File: src/rtl/reg_sequencer.sv
// Fetch/decode/execute controller for a 16-entry register file.
// It owns every register-file strobe and drives a req/ack memory port whose latency varies.
module reg_sequencer #(
    parameter logic [3:0] PC_IDX = 4'd1,
    parameter logic [3:0] SP_IDX = 4'd2
) (
    input  logic        clk,
    input  logic        rst,
    output logic        mem_req,
    output logic        mem_we,
    output logic [1:0]  mem_addr_sel,
    input  logic        mem_ack,
    input  logic [15:0] mem_rdata,
    output logic [3:0]  src_sel,
    output logic [3:0]  dst_sel,
    output logic        in_en,
    output logic        up_en,
    output logic        lo_en,
    output logic        pc_inc,
    output logic        sp_inc,
    output logic        sp_dec,
    output logic [1:0]  in_sel,
    output logic [3:0]  alu_op,
    output logic [7:0]  imm8,
    output logic        halted
);

    typedef enum logic [2:0] {
        S_FETCH  = 3'd0,
        S_DECODE = 3'd1,
        S_EXEC   = 3'd2,
        S_MEM    = 3'd3,
        S_HALT   = 3'd4
    } state_t;

    localparam logic [3:0] OP_NOP  = 4'h0;
    localparam logic [3:0] OP_MOV  = 4'h1;
    localparam logic [3:0] OP_LDU  = 4'h2;
    localparam logic [3:0] OP_LDL  = 4'h3;
    localparam logic [3:0] OP_ALU  = 4'h4;
    localparam logic [3:0] OP_LD   = 4'h5;
    localparam logic [3:0] OP_ST   = 4'h6;
    localparam logic [3:0] OP_PUSH = 4'h7;
    localparam logic [3:0] OP_POP  = 4'h8;
    localparam logic [3:0] OP_HLT  = 4'hF;

    localparam logic [1:0] ASEL_PC  = 2'd0;
    localparam logic [1:0] ASEL_SRC = 2'd1;
    localparam logic [1:0] ASEL_SP  = 2'd2;

    localparam logic [1:0] WSEL_ALU = 2'd0;
    localparam logic [1:0] WSEL_MEM = 2'd1;
    localparam logic [1:0] WSEL_IMM = 2'd2;

    state_t      r_state;
    state_t      w_next;
    logic [15:0] r_ir;
    logic [3:0]  w_op;
    logic [3:0]  w_dst;
    logic [3:0]  w_src;
    logic        w_fetch_ack;
    logic        w_pc_write;

    assign w_op  = r_ir[15:12];
    assign w_dst = r_ir[11:8];
    assign w_src = r_ir[7:4];

    // NOTE: state and ir use non-blocking assignments so every flop samples pre-edge values.
    always_ff @(posedge clk) begin
        if (rst) begin
            r_state <= S_FETCH;
            r_ir    <= 16'h0000;
        end else begin
            r_state <= w_next;
            if (r_state == S_FETCH && mem_ack) begin
                r_ir <= mem_rdata;
            end
        end
    end

    // NOTE: every output gets a default first so that no path through the case infers a latch.
    always_comb begin
        w_next       = r_state;
        mem_req      = 1'b0;
        mem_we       = 1'b0;
        mem_addr_sel = ASEL_PC;
        src_sel      = 4'h0;
        dst_sel      = 4'h0;
        in_en        = 1'b0;
        up_en        = 1'b0;
        lo_en        = 1'b0;
        pc_inc       = 1'b0;
        sp_inc       = 1'b0;
        sp_dec       = 1'b0;
        in_sel       = WSEL_ALU;
        alu_op       = r_ir[3:0];
        imm8         = r_ir[7:0];
        halted       = 1'b0;
        w_fetch_ack  = 1'b0;

        unique case (r_state)
            S_FETCH: begin
                mem_req      = 1'b1;
                mem_addr_sel = ASEL_PC;
                if (mem_ack) begin
                    w_fetch_ack = 1'b1;
                    w_next      = S_DECODE;
                end
            end

            S_DECODE: begin
                src_sel = w_src;
                dst_sel = w_dst;
                w_next  = (w_op == OP_HLT) ? S_HALT : S_EXEC;
            end

            S_EXEC: begin
                src_sel = w_src;
                dst_sel = w_dst;
                w_next  = S_FETCH;
                case (w_op)
                    OP_MOV: begin
                        alu_op = 4'h0;
                        in_sel = WSEL_ALU;
                        in_en  = 1'b1;
                    end
                    OP_LDU: begin
                        in_sel = WSEL_IMM;
                        up_en  = 1'b1;
                    end
                    OP_LDL: begin
                        in_sel = WSEL_IMM;
                        lo_en  = 1'b1;
                    end
                    OP_ALU: begin
                        in_sel = WSEL_ALU;
                        in_en  = 1'b1;
                    end
                    OP_LD, OP_ST, OP_POP: begin
                        w_next = S_MEM;
                    end
                    OP_PUSH: begin
                        sp_dec = 1'b1;
                        w_next = S_MEM;
                    end
                    default: begin
                        w_next = S_FETCH;
                    end
                endcase
            end

            S_MEM: begin
                mem_req = 1'b1;
                src_sel = w_src;
                dst_sel = w_dst;
                case (w_op)
                    OP_LD:   mem_addr_sel = ASEL_SRC;
                    OP_ST: begin
                        mem_addr_sel = ASEL_SRC;
                        mem_we       = 1'b1;
                    end
                    OP_PUSH: begin
                        mem_addr_sel = ASEL_SP;
                        mem_we       = 1'b1;
                    end
                    OP_POP:  mem_addr_sel = ASEL_SP;
                    default: mem_addr_sel = ASEL_PC;
                endcase
                if (mem_ack) begin
                    w_next = S_FETCH;
                    if (w_op == OP_LD || w_op == OP_POP) begin
                        in_sel = WSEL_MEM;
                        in_en  = 1'b1;
                    end
                    // A POP into SP must not be overwritten by its own increment.
                    if (w_op == OP_POP && w_dst != SP_IDX) begin
                        sp_inc = 1'b1;
                    end
                end
            end

            S_HALT: begin
                halted = 1'b1;
            end

            default: begin
                w_next = S_FETCH;
            end
        endcase

        // A register write aimed at the PC is a jump, so the PC must not also step.
        w_pc_write = (in_en || up_en || lo_en) && (dst_sel == PC_IDX);
        pc_inc     = w_fetch_ack && !w_pc_write;

        if (rst) begin
            mem_req      = 1'b0;
            mem_we       = 1'b0;
            mem_addr_sel = ASEL_PC;
            src_sel      = 4'h0;
            dst_sel      = 4'h0;
            in_en        = 1'b0;
            up_en        = 1'b0;
            lo_en        = 1'b0;
            pc_inc       = 1'b0;
            sp_inc       = 1'b0;
            sp_dec       = 1'b0;
            in_sel       = WSEL_ALU;
            alu_op       = 4'h0;
            imm8         = 8'h00;
            halted       = 1'b0;
        end
    end

endmodule

File: config.mk
export PLATFORM = ihp-sg13g2
export DESIGN_NAME = reg_sequencer
export DESIGN_NICKNAME = d
export VERILOG_FILES = /design/src/rtl/reg_sequencer.sv
export SDC_FILE = /design/constraint.sdc
export NUM_CORES = 1
export LEC_CHECK = 0
export BUFFER_PORTS_ARGS = -buffer_cell sg13g2_buf_2
export CORE_MARGIN = 20
export CORE_UTILIZATION = 40
export DETAILED_ROUTE_END_ITERATION = 10
export PLACE_DENSITY = 0.78
export RECOVER_POWER = 100
export SYNTH_ARGS = -nofsm -noshare
export SYNTH_HDL_FRONTEND = slang
export SYNTH_SLANG_ARGS = --single-unit
File: constraint.sdc
create_clock -name clk -period 0.8 [get_ports clk]
set_input_delay 0.12 -clock clk [delete_from_list [all_inputs] [get_ports clk]]
set_output_delay 0.12 -clock clk [all_outputs]
set_load 0.01 [all_outputs]
==> results of run 1 <==
through the flow:
| step | utilization, % | std cells | hold slack (ns) |
|---|---|---|---|
| 3_3_place_gp | 57.5 | 256 | 0.289 |
| 4_1_cts | 65.0 | 275 | 0.0814 |
| 5_1_grt | 69.0 | 281 | 0.0777 |
| 2_1_floorplan | - | 177 | 0.224 |
| 6_report | 69.0 | 281 | 0.0921 |
| 3_5_place_dp | 57.5 | 256 | 0.291 |
worst paths after layout:
check | startpoint | to | slack [ns]
max | r_ir[15] | sp_inc | -0.37
min | mem_rdata[6] | r_ir[6] | 0.09
max reg2reg | r_state[2] | r_ir[2] | -0.31
min reg2reg | r_ir[4] | r_ir[4] | 0.32
flip-flops by register name, summed over array words and instances, names as in the netlist:
signal and cells:
r_ir 16, r_state 3
cell families after synthesis:
kind of cell / Yosys count / share of synthesized area, %
other cells: 1 / 0.310
xor+xnor: 3 / 1.86
mux: 1 / 0.776
buf+inv: 18 / 7.84
simple gates: 97 / 39.1
compound gates: 20 / 10.3
flops: 19 / 39.8
cells in the final DEF, fill, tap and decap left out, drive strengths merged, types with 5 or more instances in the layout:
master,instances
buf,113
nand2,34
tiehi,19
dfrbpq,19
a21oi,18
and2,16
nor2b,12
nor2,10
inv,9
nor4,7
nor3,5
where the power goes:
part / switching, mW / internal [mW] / total [mW]
sequential: 0.0332 / 1.36 / 1.39
clock: 0.226 / 0.233 / 0.459
combinational: 0.233 / 0.257 / 0.490
layout make-up:
type                       count  area share (%)
timing repair buffer         108            31.4
inverter                       8            1.21
clock inverter                 1           0.145
clock buffer                   5            1.93
tie                           19            3.67
multi-input combinational    121            36.6
sequential                    19            25.1
metal layers:
layer   vias up  routed length, µm  GRT usage [%]
Metal5        -                  0              0
Metal4        0                351              0
Metal1      760                  -              -
Metal3       53               2420           8.17
Metal2      661               3950           18.3
timing repair:
item / 4_1_cts / 5_1_grt
setup buffers: 15 / 12
pin swaps: 18 / 15
resized for setup: 44 / 24
setup endpoints to repair: 50 / 50
critical path, stage by stage (launching register included):
cell and delay, ns:
dfrbpq_2 0.22, nor2b_2 0.13, and2_2 0.13, nand3_1 0.13, buf_4 0.12, nor2_2 0.06
buf_2 0.09
==> impl_metrics.csv, run 1 <==
group,metric,value,unit
global_routing,antenna_found_initial,0,
cts,cts_buffers,5,
cts,cts.hold.buffers_added,0,
drt,drc,0,
placement,dp_slack,-0.150,ns
logic_synthesis,synth_top_cell_area_share,39.8,%
logic_synthesis,ys_seq_area_share,39.8,%
sta,worst_pin_slew,0.254,ns
cts,clockBufferDepth,2,
finish,antennaDiodeCount,0,
run,max_cap_viol_count,0,
finish,fillerInstances,286,
pwr,p_per_area,623,nW/µm²
logic_synthesis,yosys.area.top_type,"dfrbpq_1",
pwr,leakage,133,nW
logic_synthesis,netlist_area,2340,µm²
logic_synthesis,ys_types,30,
pwr,vdd_drop_max,6.83,mV
cts,cts_tree,"built",
drt,via_per_inst,5.25,
sta,drv_slew,0,
floorplan,rows,19,
sta,relSlewSlack,89.9,%
logic_synthesis,synthCells,159,
setup_path,arrival,1.05,ns
global_routing,grt_use_total,6.27,%
finish,drive_gt1_share,51.2,%
logic_synthesis,synth_area_leaders,"dfrbpq_1, nand2_1, a21oi_2",
floorplan,initial_utilization,42.9,%
setup_path,critPathKind,"reg -> out",
sta,fmax,0.853,GHz
sta,finalClockSkew,0.00282,ns
drt,wl_per_cell,24.0,µm
status,status,"complete, but fails checks",
floorplan,core,5450,µm²
sta,rsz0062_at_grt,"true",
sta,hold_viol_final,0,
finish,finalNetCount,301,
floorplan,die_w,116,µm
floorplan,fp.dieH,116,µm
finish,regArea,942,µm²
cts,cts.sinks,19,
finish,areaGrowthSynthToFinish,60.6,%
logic_synthesis,ys_seq_elements,19,
global_routing,grt_pass1_vias,1385,
sta,finalCritPeriodShare,147,%
drt,wl,6730,µm
placement,dp_hpwl,4530,µm
min_path,hp-class,"in -> reg",
cts,clkLatencyLatePin,0.19,ns
cts,path_clk_slew,0.04,ns
sta,setup_tns,-13.08,ns
setup_path,endpoint_kind,"output port",
sta,min_period,1.17,ns
global_routing,grt_max_degree,9,
pwr,finalPower,2.34,mW
logic_synthesis,postSynthAreaPerCell,14.7,µm²
logic_synthesis,synth_flop_cell,"dfrbpq_1",
finish,multiInputGateArea,1370,µm²
drt,vias,1474,
placement,place_area,3130,µm²
finish,stdcell_area,3760,µm²
setup_path,worstPathRequired,0.68,ns
min_path,whs_path_depth,3,
logic_synthesis,synth_warnings,1,
drt,first_iter_violations,57,
global_routing,grt_pass1_wl,9290,µm
setup_path,reg2reg_depth,9,
setup_path,crit_fanout,5,
floorplan,io_pins,52,
drt,drt_pass1_iterations,4,
floorplan,tap_cells,0,
logic_synthesis,yosysMostFrequentCell,"nand2_1",
setup_path,worst_setup_path_start_kind,"register",
cts,cts_root_buf,"buf_4",
placement,gp_congestion,0.547,
logic_synthesis,synth_common_cells,"nand2_1, dfrbpq_1, and2_1",
sta,setup_slack,-0.373,ns
cts,htreeDepth,2,
global_routing,grt_overflow_total,0,
floorplan,dieArea,13600,µm²
sta,fanout_violations,0,
placement,port_buffers,51,
status,failed_checks,"setup timing",
sta,setup_violations,45,
drt,postRouteAntennaNets,0,
(Power assumes the default switching activity.)
==> inputs of run 2 (changes only) <==
--- a/config.mk
+++ b/config.mk
@@ -6,7 +6,6 @@
 export NUM_CORES = 1
 export LEC_CHECK = 0
 export BUFFER_PORTS_ARGS = -buffer_cell sg13g2_buf_2
-export CORE_MARGIN = 20
 export CORE_UTILIZATION = 40
 export DETAILED_ROUTE_END_ITERATION = 10
 export PLACE_DENSITY = 0.78
==> constraint.sdc (replaced) <==
create_clock -name clk -period 0.8 [get_ports clk]
set_input_delay 0.08 -clock clk [delete_from_list [all_inputs] [get_ports clk]]
set_output_delay 0.08 -clock clk [all_outputs]
set_load 0.01 [all_outputs]
==> run 2 against run 1 <==
The flow still finishes with violations (setup timing). Combinational power fell by 11%. Setup slack improved by 0.066 ns. Register-to-register slack improved by 0.08 ns. Critical path type unchanged. Largest power group unchanged.
==> impl_metrics.csv, run 2 (synthesized netlist as in run 1, its figures left out) <==
group,metric,value,unit
cts,path_clk_slew,0.04,ns
pwr,p_per_area,627,nW/µm²
finish,mostFrequentLayoutCells,"buf_2, buf_1, nand2_1",
cts,cts_root_buf,"buf_4",
floorplan,initial_utilization,42.9,%
sta,worst_pin_slew,0.203,ns
setup_path,critPathKind,"reg -> out",
global_routing,grt_use_total,6.38,%
drt,wl,5750,µm
sta,rsz0062_at_grt,"true",
finish,antennaDiodeCount,0,
drt,metal2_length,3520,µm
finish,top_register,"r_ir",
setup_path,worstPathRequired,0.72,ns
sta,fmax,0.903,GHz
sta,finalCritPeriodShare,138,%
min_path,hp-class,"in -> reg",
sta,relSlewSlack,91.9,%
placement,gp_congestion,0.487,
status,status,"complete, but fails checks",
cts,cts.hold.buffers_added,0,
global_routing,grt_max_degree,9,
sta,drv_slew,0,
cts,cts_tree,"built",
finish,largest_register_ff_count,16,
drt,via_per_inst,4.98,
sta,fanout_violations,0,
setup_path,crit_fanout,4,
cts,htreeDepth,2,
sta,setup_slack,-0.307,ns
finish,areaGrowthSynthToFinish,54.5,%
setup_path,reg2reg_depth,10,
placement,port_buffers,51,
cts,clkLatencyLatePin,0.19,ns
finish,finalNetCount,304,
finish,top_regs,"r_ir: 16 flops, r_state: 3 flops",
setup_path,arrival,1.03,ns
drt,first_iter_violations,88,
setup_path,endpoint_kind,"output port",
sta,setup_tns,-9.28,ns
drt,routed-wl-metal4,95,µm
floorplan,tap_cells,0,
status,failed_checks,"setup timing",
finish,fillerInstances,294,
sta,setup_violations,46,
placement,place_area,3190,µm²
drt,vias,1414,
pwr,vdd_drop_max,5.73,mV
global_routing,antenna_found_initial,0,
floorplan,dieArea,12400,µm²
global_routing,grt_pass1_vias,1461,
setup_path,worst_setup_path_start_kind,"register",
drt,postRouteAntennaNets,0,
finish,drive_gt1_share,45.4,%
cts,cts.sinks,19,
drt,wl_metal3,2120,µm
global_routing,grt_pass1_wl,8860,µm
drt,drc,0,
pwr,leakage,139,nW
placement,dp_hpwl,4320,µm
floorplan,io_pins,52,
cts,clockBufferDepth,2,
sta,hold_viol_final,0,
sta,min_period,1.11,ns
drt,drt_pass1_iterations,4,
cts,cts_buffers,5,
drt,wl_per_cell,20.3,µm
floorplan,die_w,111,µm
run,max_cap_viol_count,0,
finish,layout_commonest_cell,"buf_2",
drt,highest_layer,"Metal5",
global_routing,grt_overflow_total,0,
floorplan,rows,19,
floorplan,fp.dieH,111,µm
finish,stdcell_area,3610,µm²
sta,finalClockSkew,0.00442,ns
min_path,whs_path_depth,3,
floorplan,core,5450,µm²
-- run 2: per-layer routing --
layer | global-route usage (%) | up-vias
Metal2 | 18.4 | 609
Metal4 | 0 | 2
Metal3 | 8.44 | 31
Metal5 | 0 | -
Metal1 | - | 772
-- run 2: cell type report --
cell class,count,area (µm²),area share (%)
clock buffer,5,72.6,2.01
inverter,8,45.4,1.26
sequential,19,940,26.0
timing repair buffer,111,1100,30.4
tie,19,138,3.82
multi-input combinational,121,1310,36.4
clock inverter,1,5.44,0.151
-- run 2: worst max-delay path, cell delays in order (launching register included) --
cell      delay (ns)
dfrbpq_2        0.19
nand2b_2        0.12
or4_1           0.22
buf_1           0.10
nor4_2          0.10
buf_2           0.12
-- run 2: what timing repair did --
action / in CTS / in global routing
setup buffers: 10 / 8
pin swaps: 13 / 8
resized for setup: 26 / 13
setup endpoints to repair: 44 / 44
-- run 2: power by group --
group / switching [mW] / total, mW / internal (mW)
combinational: 0.212 / 0.437 / 0.225
clock: 0.210 / 0.443 / 0.233
sequential: 0.0293 / 1.39 / 1.36
total: 0.451 / 2.27 / 1.81
-- run 2: path summary, 6_finish.rpt --
| check | startpoint | end | slack [ns] |
|---|---|---|---|
| worst max-delay path | r_state[2] | lo_en | -0.31 |
| worst min-delay path | mem_rdata[6] | r_ir[6] | 0.06 |
| worst max register to register | r_state[2] | r_ir[4] | -0.23 |
| worst min register to register | r_ir[5] | r_ir[5] | 0.31 |
-- run 2: stage by stage --
| stage | hold WS [ns] | worst slack, ns | std cells | power, mW | utilization (%) |
|---|---|---|---|---|---|
| detailed placement | 0.255 | -0.117 | 263 | 1.75 | 58.5 |
| CTS | 0.0556 | -0.275 | 278 | 2.25 | 64.2 |
| finish | 0.0590 | -0.307 | 284 | 2.27 | 66.3 |
| floorplan | 0.184 | -0.0719 | 177 | 1.60 | - |
| global placement | 0.251 | -0.0882 | 263 | 1.74 | 58.5 |
| global route | 0.0525 | -0.379 | 284 | 2.37 | 66.3 |
==> inputs of run 3 (changes only) <==
--- a/config.mk
+++ b/config.mk
@@ -8,7 +8,7 @@
 export BUFFER_PORTS_ARGS = -buffer_cell sg13g2_buf_2
 export CORE_UTILIZATION = 40
 export DETAILED_ROUTE_END_ITERATION = 10
-export PLACE_DENSITY = 0.78
+export PLACE_DENSITY = 0.67
 export RECOVER_POWER = 100
 export SYNTH_ARGS = -nofsm -noshare
 export SYNTH_HDL_FRONTEND = slang
==> run 3 against run 2 <==
The flow still finishes with violations (setup timing). Fmax decreased by 3.5%. Power decreased by 1.4%. Routed wire length increased by 5.3%. Utilization decreased by 0.47 points. Cell area decreased by 0.70%. Flip-flop and latch count unchanged. Combinational power decreased by 6.6%. Setup slack got worse by 0.040 ns. Critical path depth increased by 1. Critical endpoint is now up_en. Largest cell class unchanged. Largest power group unchanged. Highest routed layer is now Metal4.
==> impl_metrics.csv, run 3 (synthesized netlist as in run 1, its figures left out) <==
group,metric,value,unit
sta,setup_slack,-0.347,ns
sta,rsz0062_at_grt,"true",
sta,fmax,0.872,GHz
setup_path,r2r-end,"r_ir[15]",
setup_path,crit_fanout,4,
status,failed_checks,"setup timing",
finish,multiInputGateArea,1330,µm²
setup_path,rrSetupSlack,-0.32,ns
setup_path,arrival,1.07,ns
drt,wl,6050,µm
floorplan,die_w,111,µm
min_path,whs_path_depth,3,
finish,largest_register_ff_count,16,
pwr,vdd_drop_max,10.1,mV
pwr,p_sw,0.446,mW
floorplan,fp.dieH,111,µm
global_routing,grt_overflow_total,0,
cts,cts_buffers,5,
status,status,"complete, but fails checks",
finish,drive_gt1_share,42.3,%
global_routing,antenna_found_initial,0,
cts,cts_root_buf,"buf_4",
finish,top_regs,"r_ir: 16 flops, r_state: 3 flops",
floorplan,rows,19,
finish,finalNetCount,306,
sta,relSlewSlack,91.7,%
finish,areaGrowthSynthToFinish,53.4,%
setup_path,endpoint_kind,"output port",
cts,path_clk_slew,0.04,ns
cts,htreeDepth,2,
floorplan,initial_utilization,42.9,%
sta,worst_pin_slew,0.207,ns
drt,vias,1432,
floorplan,dieArea,12400,µm²
pwr,switching_share,20.0,%
floorplan,core,5450,µm²
pwr,p_per_area,623,nW/µm²
placement,port_buffers,51,
min_path,hp-class,"in -> reg",
setup_path,r2r-start,"r_state[2]",
placement,place_area,3160,µm²
sta,fanout_violations,0,
global_routing,grt_use_total,6.91,%
drt,wl_per_cell,21.2,µm
pwr,pwr-share-seq,62.1,%
run,max_cap_viol_count,0,
global_routing,grt_pass1_vias,1440,
finish,regArea,940,µm²
setup_path,critPathKind,"reg -> out",
finish,final_cells,286,
drt,postRouteAntennaNets,0,
placement,gp_congestion,0.524,
sta,finalClockSkew,0.00436,ns
pwr,pwr-share-comb,18.3,%
setup_path,crit_start,"r_state[2]",
floorplan,io_pins,52,
cts,cts.sinks,19,
global_routing,grt_max_degree,9,
setup_path,worstPathRequired,0.72,ns
finish,fillerInstances,303,
min_path,holdPathEnd,"r_ir[6]",
drt,drt_pass1_iterations,4,
sta,min_period,1.15,ns
pwr,leakage,139,nW
sta,hold_viol_final,0,
setup_path,worst_setup_path_start_kind,"register",
drt,via_per_inst,5.01,
pwr,finalPower,2.23,mW
drt,drc,0,
floorplan,tap_cells,0,
drt,first_iter_violations,81,
cts,cts_tree,"built",
cts,clkLatencyLatePin,0.19,ns
placement,dp_slack,-0.139,ns
setup_path,reg2reg_depth,8,
cts,clockBufferDepth,2,
placement,dp.cells,262,
sta,drv_slew,0,
pwr,clock_power_share,19.6,%
pwr,p_int,1.79,mW
finish,top_register,"r_ir",
finish,stdcell_area,3590,µm²
finish,layout_commonest_cell,"buf_2",
finish,mostFrequentLayoutCells,"buf_2, buf_1, tiehi",
placement,dp_hpwl,4600,µm
global_routing,grt_pass1_wl,9340,µm
min_path,hold_start,"mem_rdata[6]",
finish,antennaDiodeCount,0,
sta,finalCritPeriodShare,143,%
sta,setup_violations,44,
run 3: changes by cell type in the layout (fill, tap and decap cells not counted), sizes merged:
cell / previous run / this run
buf: 116 / 118
run 3: timing repair:
action | CTS | global route
resized for setup | 26 | 17
cloned | 0 | 0
setup buffers | 15 | 7
hold buffers | 0 | 0
setup endpoints to repair | 44 | 48
pin swaps | 12 | 12
run 3: critical path: stages, from the launching register on:
cell and delay (ns):
dfrbpq_2 0.19, nand2b_2 0.11, buf_1 0.07, or4_1 0.21
nor3_2 0.11, and2_1 0.11, buf_2 0.08
run 3: per-layer routing:
layer	GRT usage (%)	routed length (µm)	vias to the layer above
Metal3	9.23	2130	26
Metal2	19.3	3780	638
Metal1	-	-	768
Metal4	0.426	147	0
Metal5	0	0	-
run 3: worst max-delay path by stage:
stage / to / slack (ns)
floorplan: r_ir[10] / -0.07
global placement: in_sel[0] / -0.08
detailed placement: in_sel[0] / -0.14
CTS: up_en / -0.31
global route: in_en / -0.42
finish: up_en / -0.35
run 3: area by class of cell:
class                   count  area share (%)
clock inverters             1           0.152
tie cells                  19            3.84
multi-input cells         121            37.2
clock buffers               5            2.02
inverters                   8            1.21
flip-flops and latches     19            26.2
repair buffers            113            29.4
run 3: power groups by stage:
stage	combinational [mW]	sequential (mW)	clock, mW
2_1_floorplan	0.217	1.38	0
5_1_grt	0.445	1.39	0.492
6_report	0.408	1.39	0.438
3_3_place_gp	0.331	1.39	0
3_5_place_dp	0.341	1.40	0
4_1_cts	0.385	1.39	0.458
run 3: through the flow:
step | util, % | setup TNS [ns] | hold WS [ns]
after CTS | 64.0 | -10.98 | 0.0473
after floorplan | - | -0.768 | 0.184
after global placement | 58.1 | -2.03 | 0.251
after global routing | 65.9 | -15.10 | 0.0465
after detailed placement | 58.1 | -2.98 | 0.256
final | 65.9 | -12.06 | 0.0550
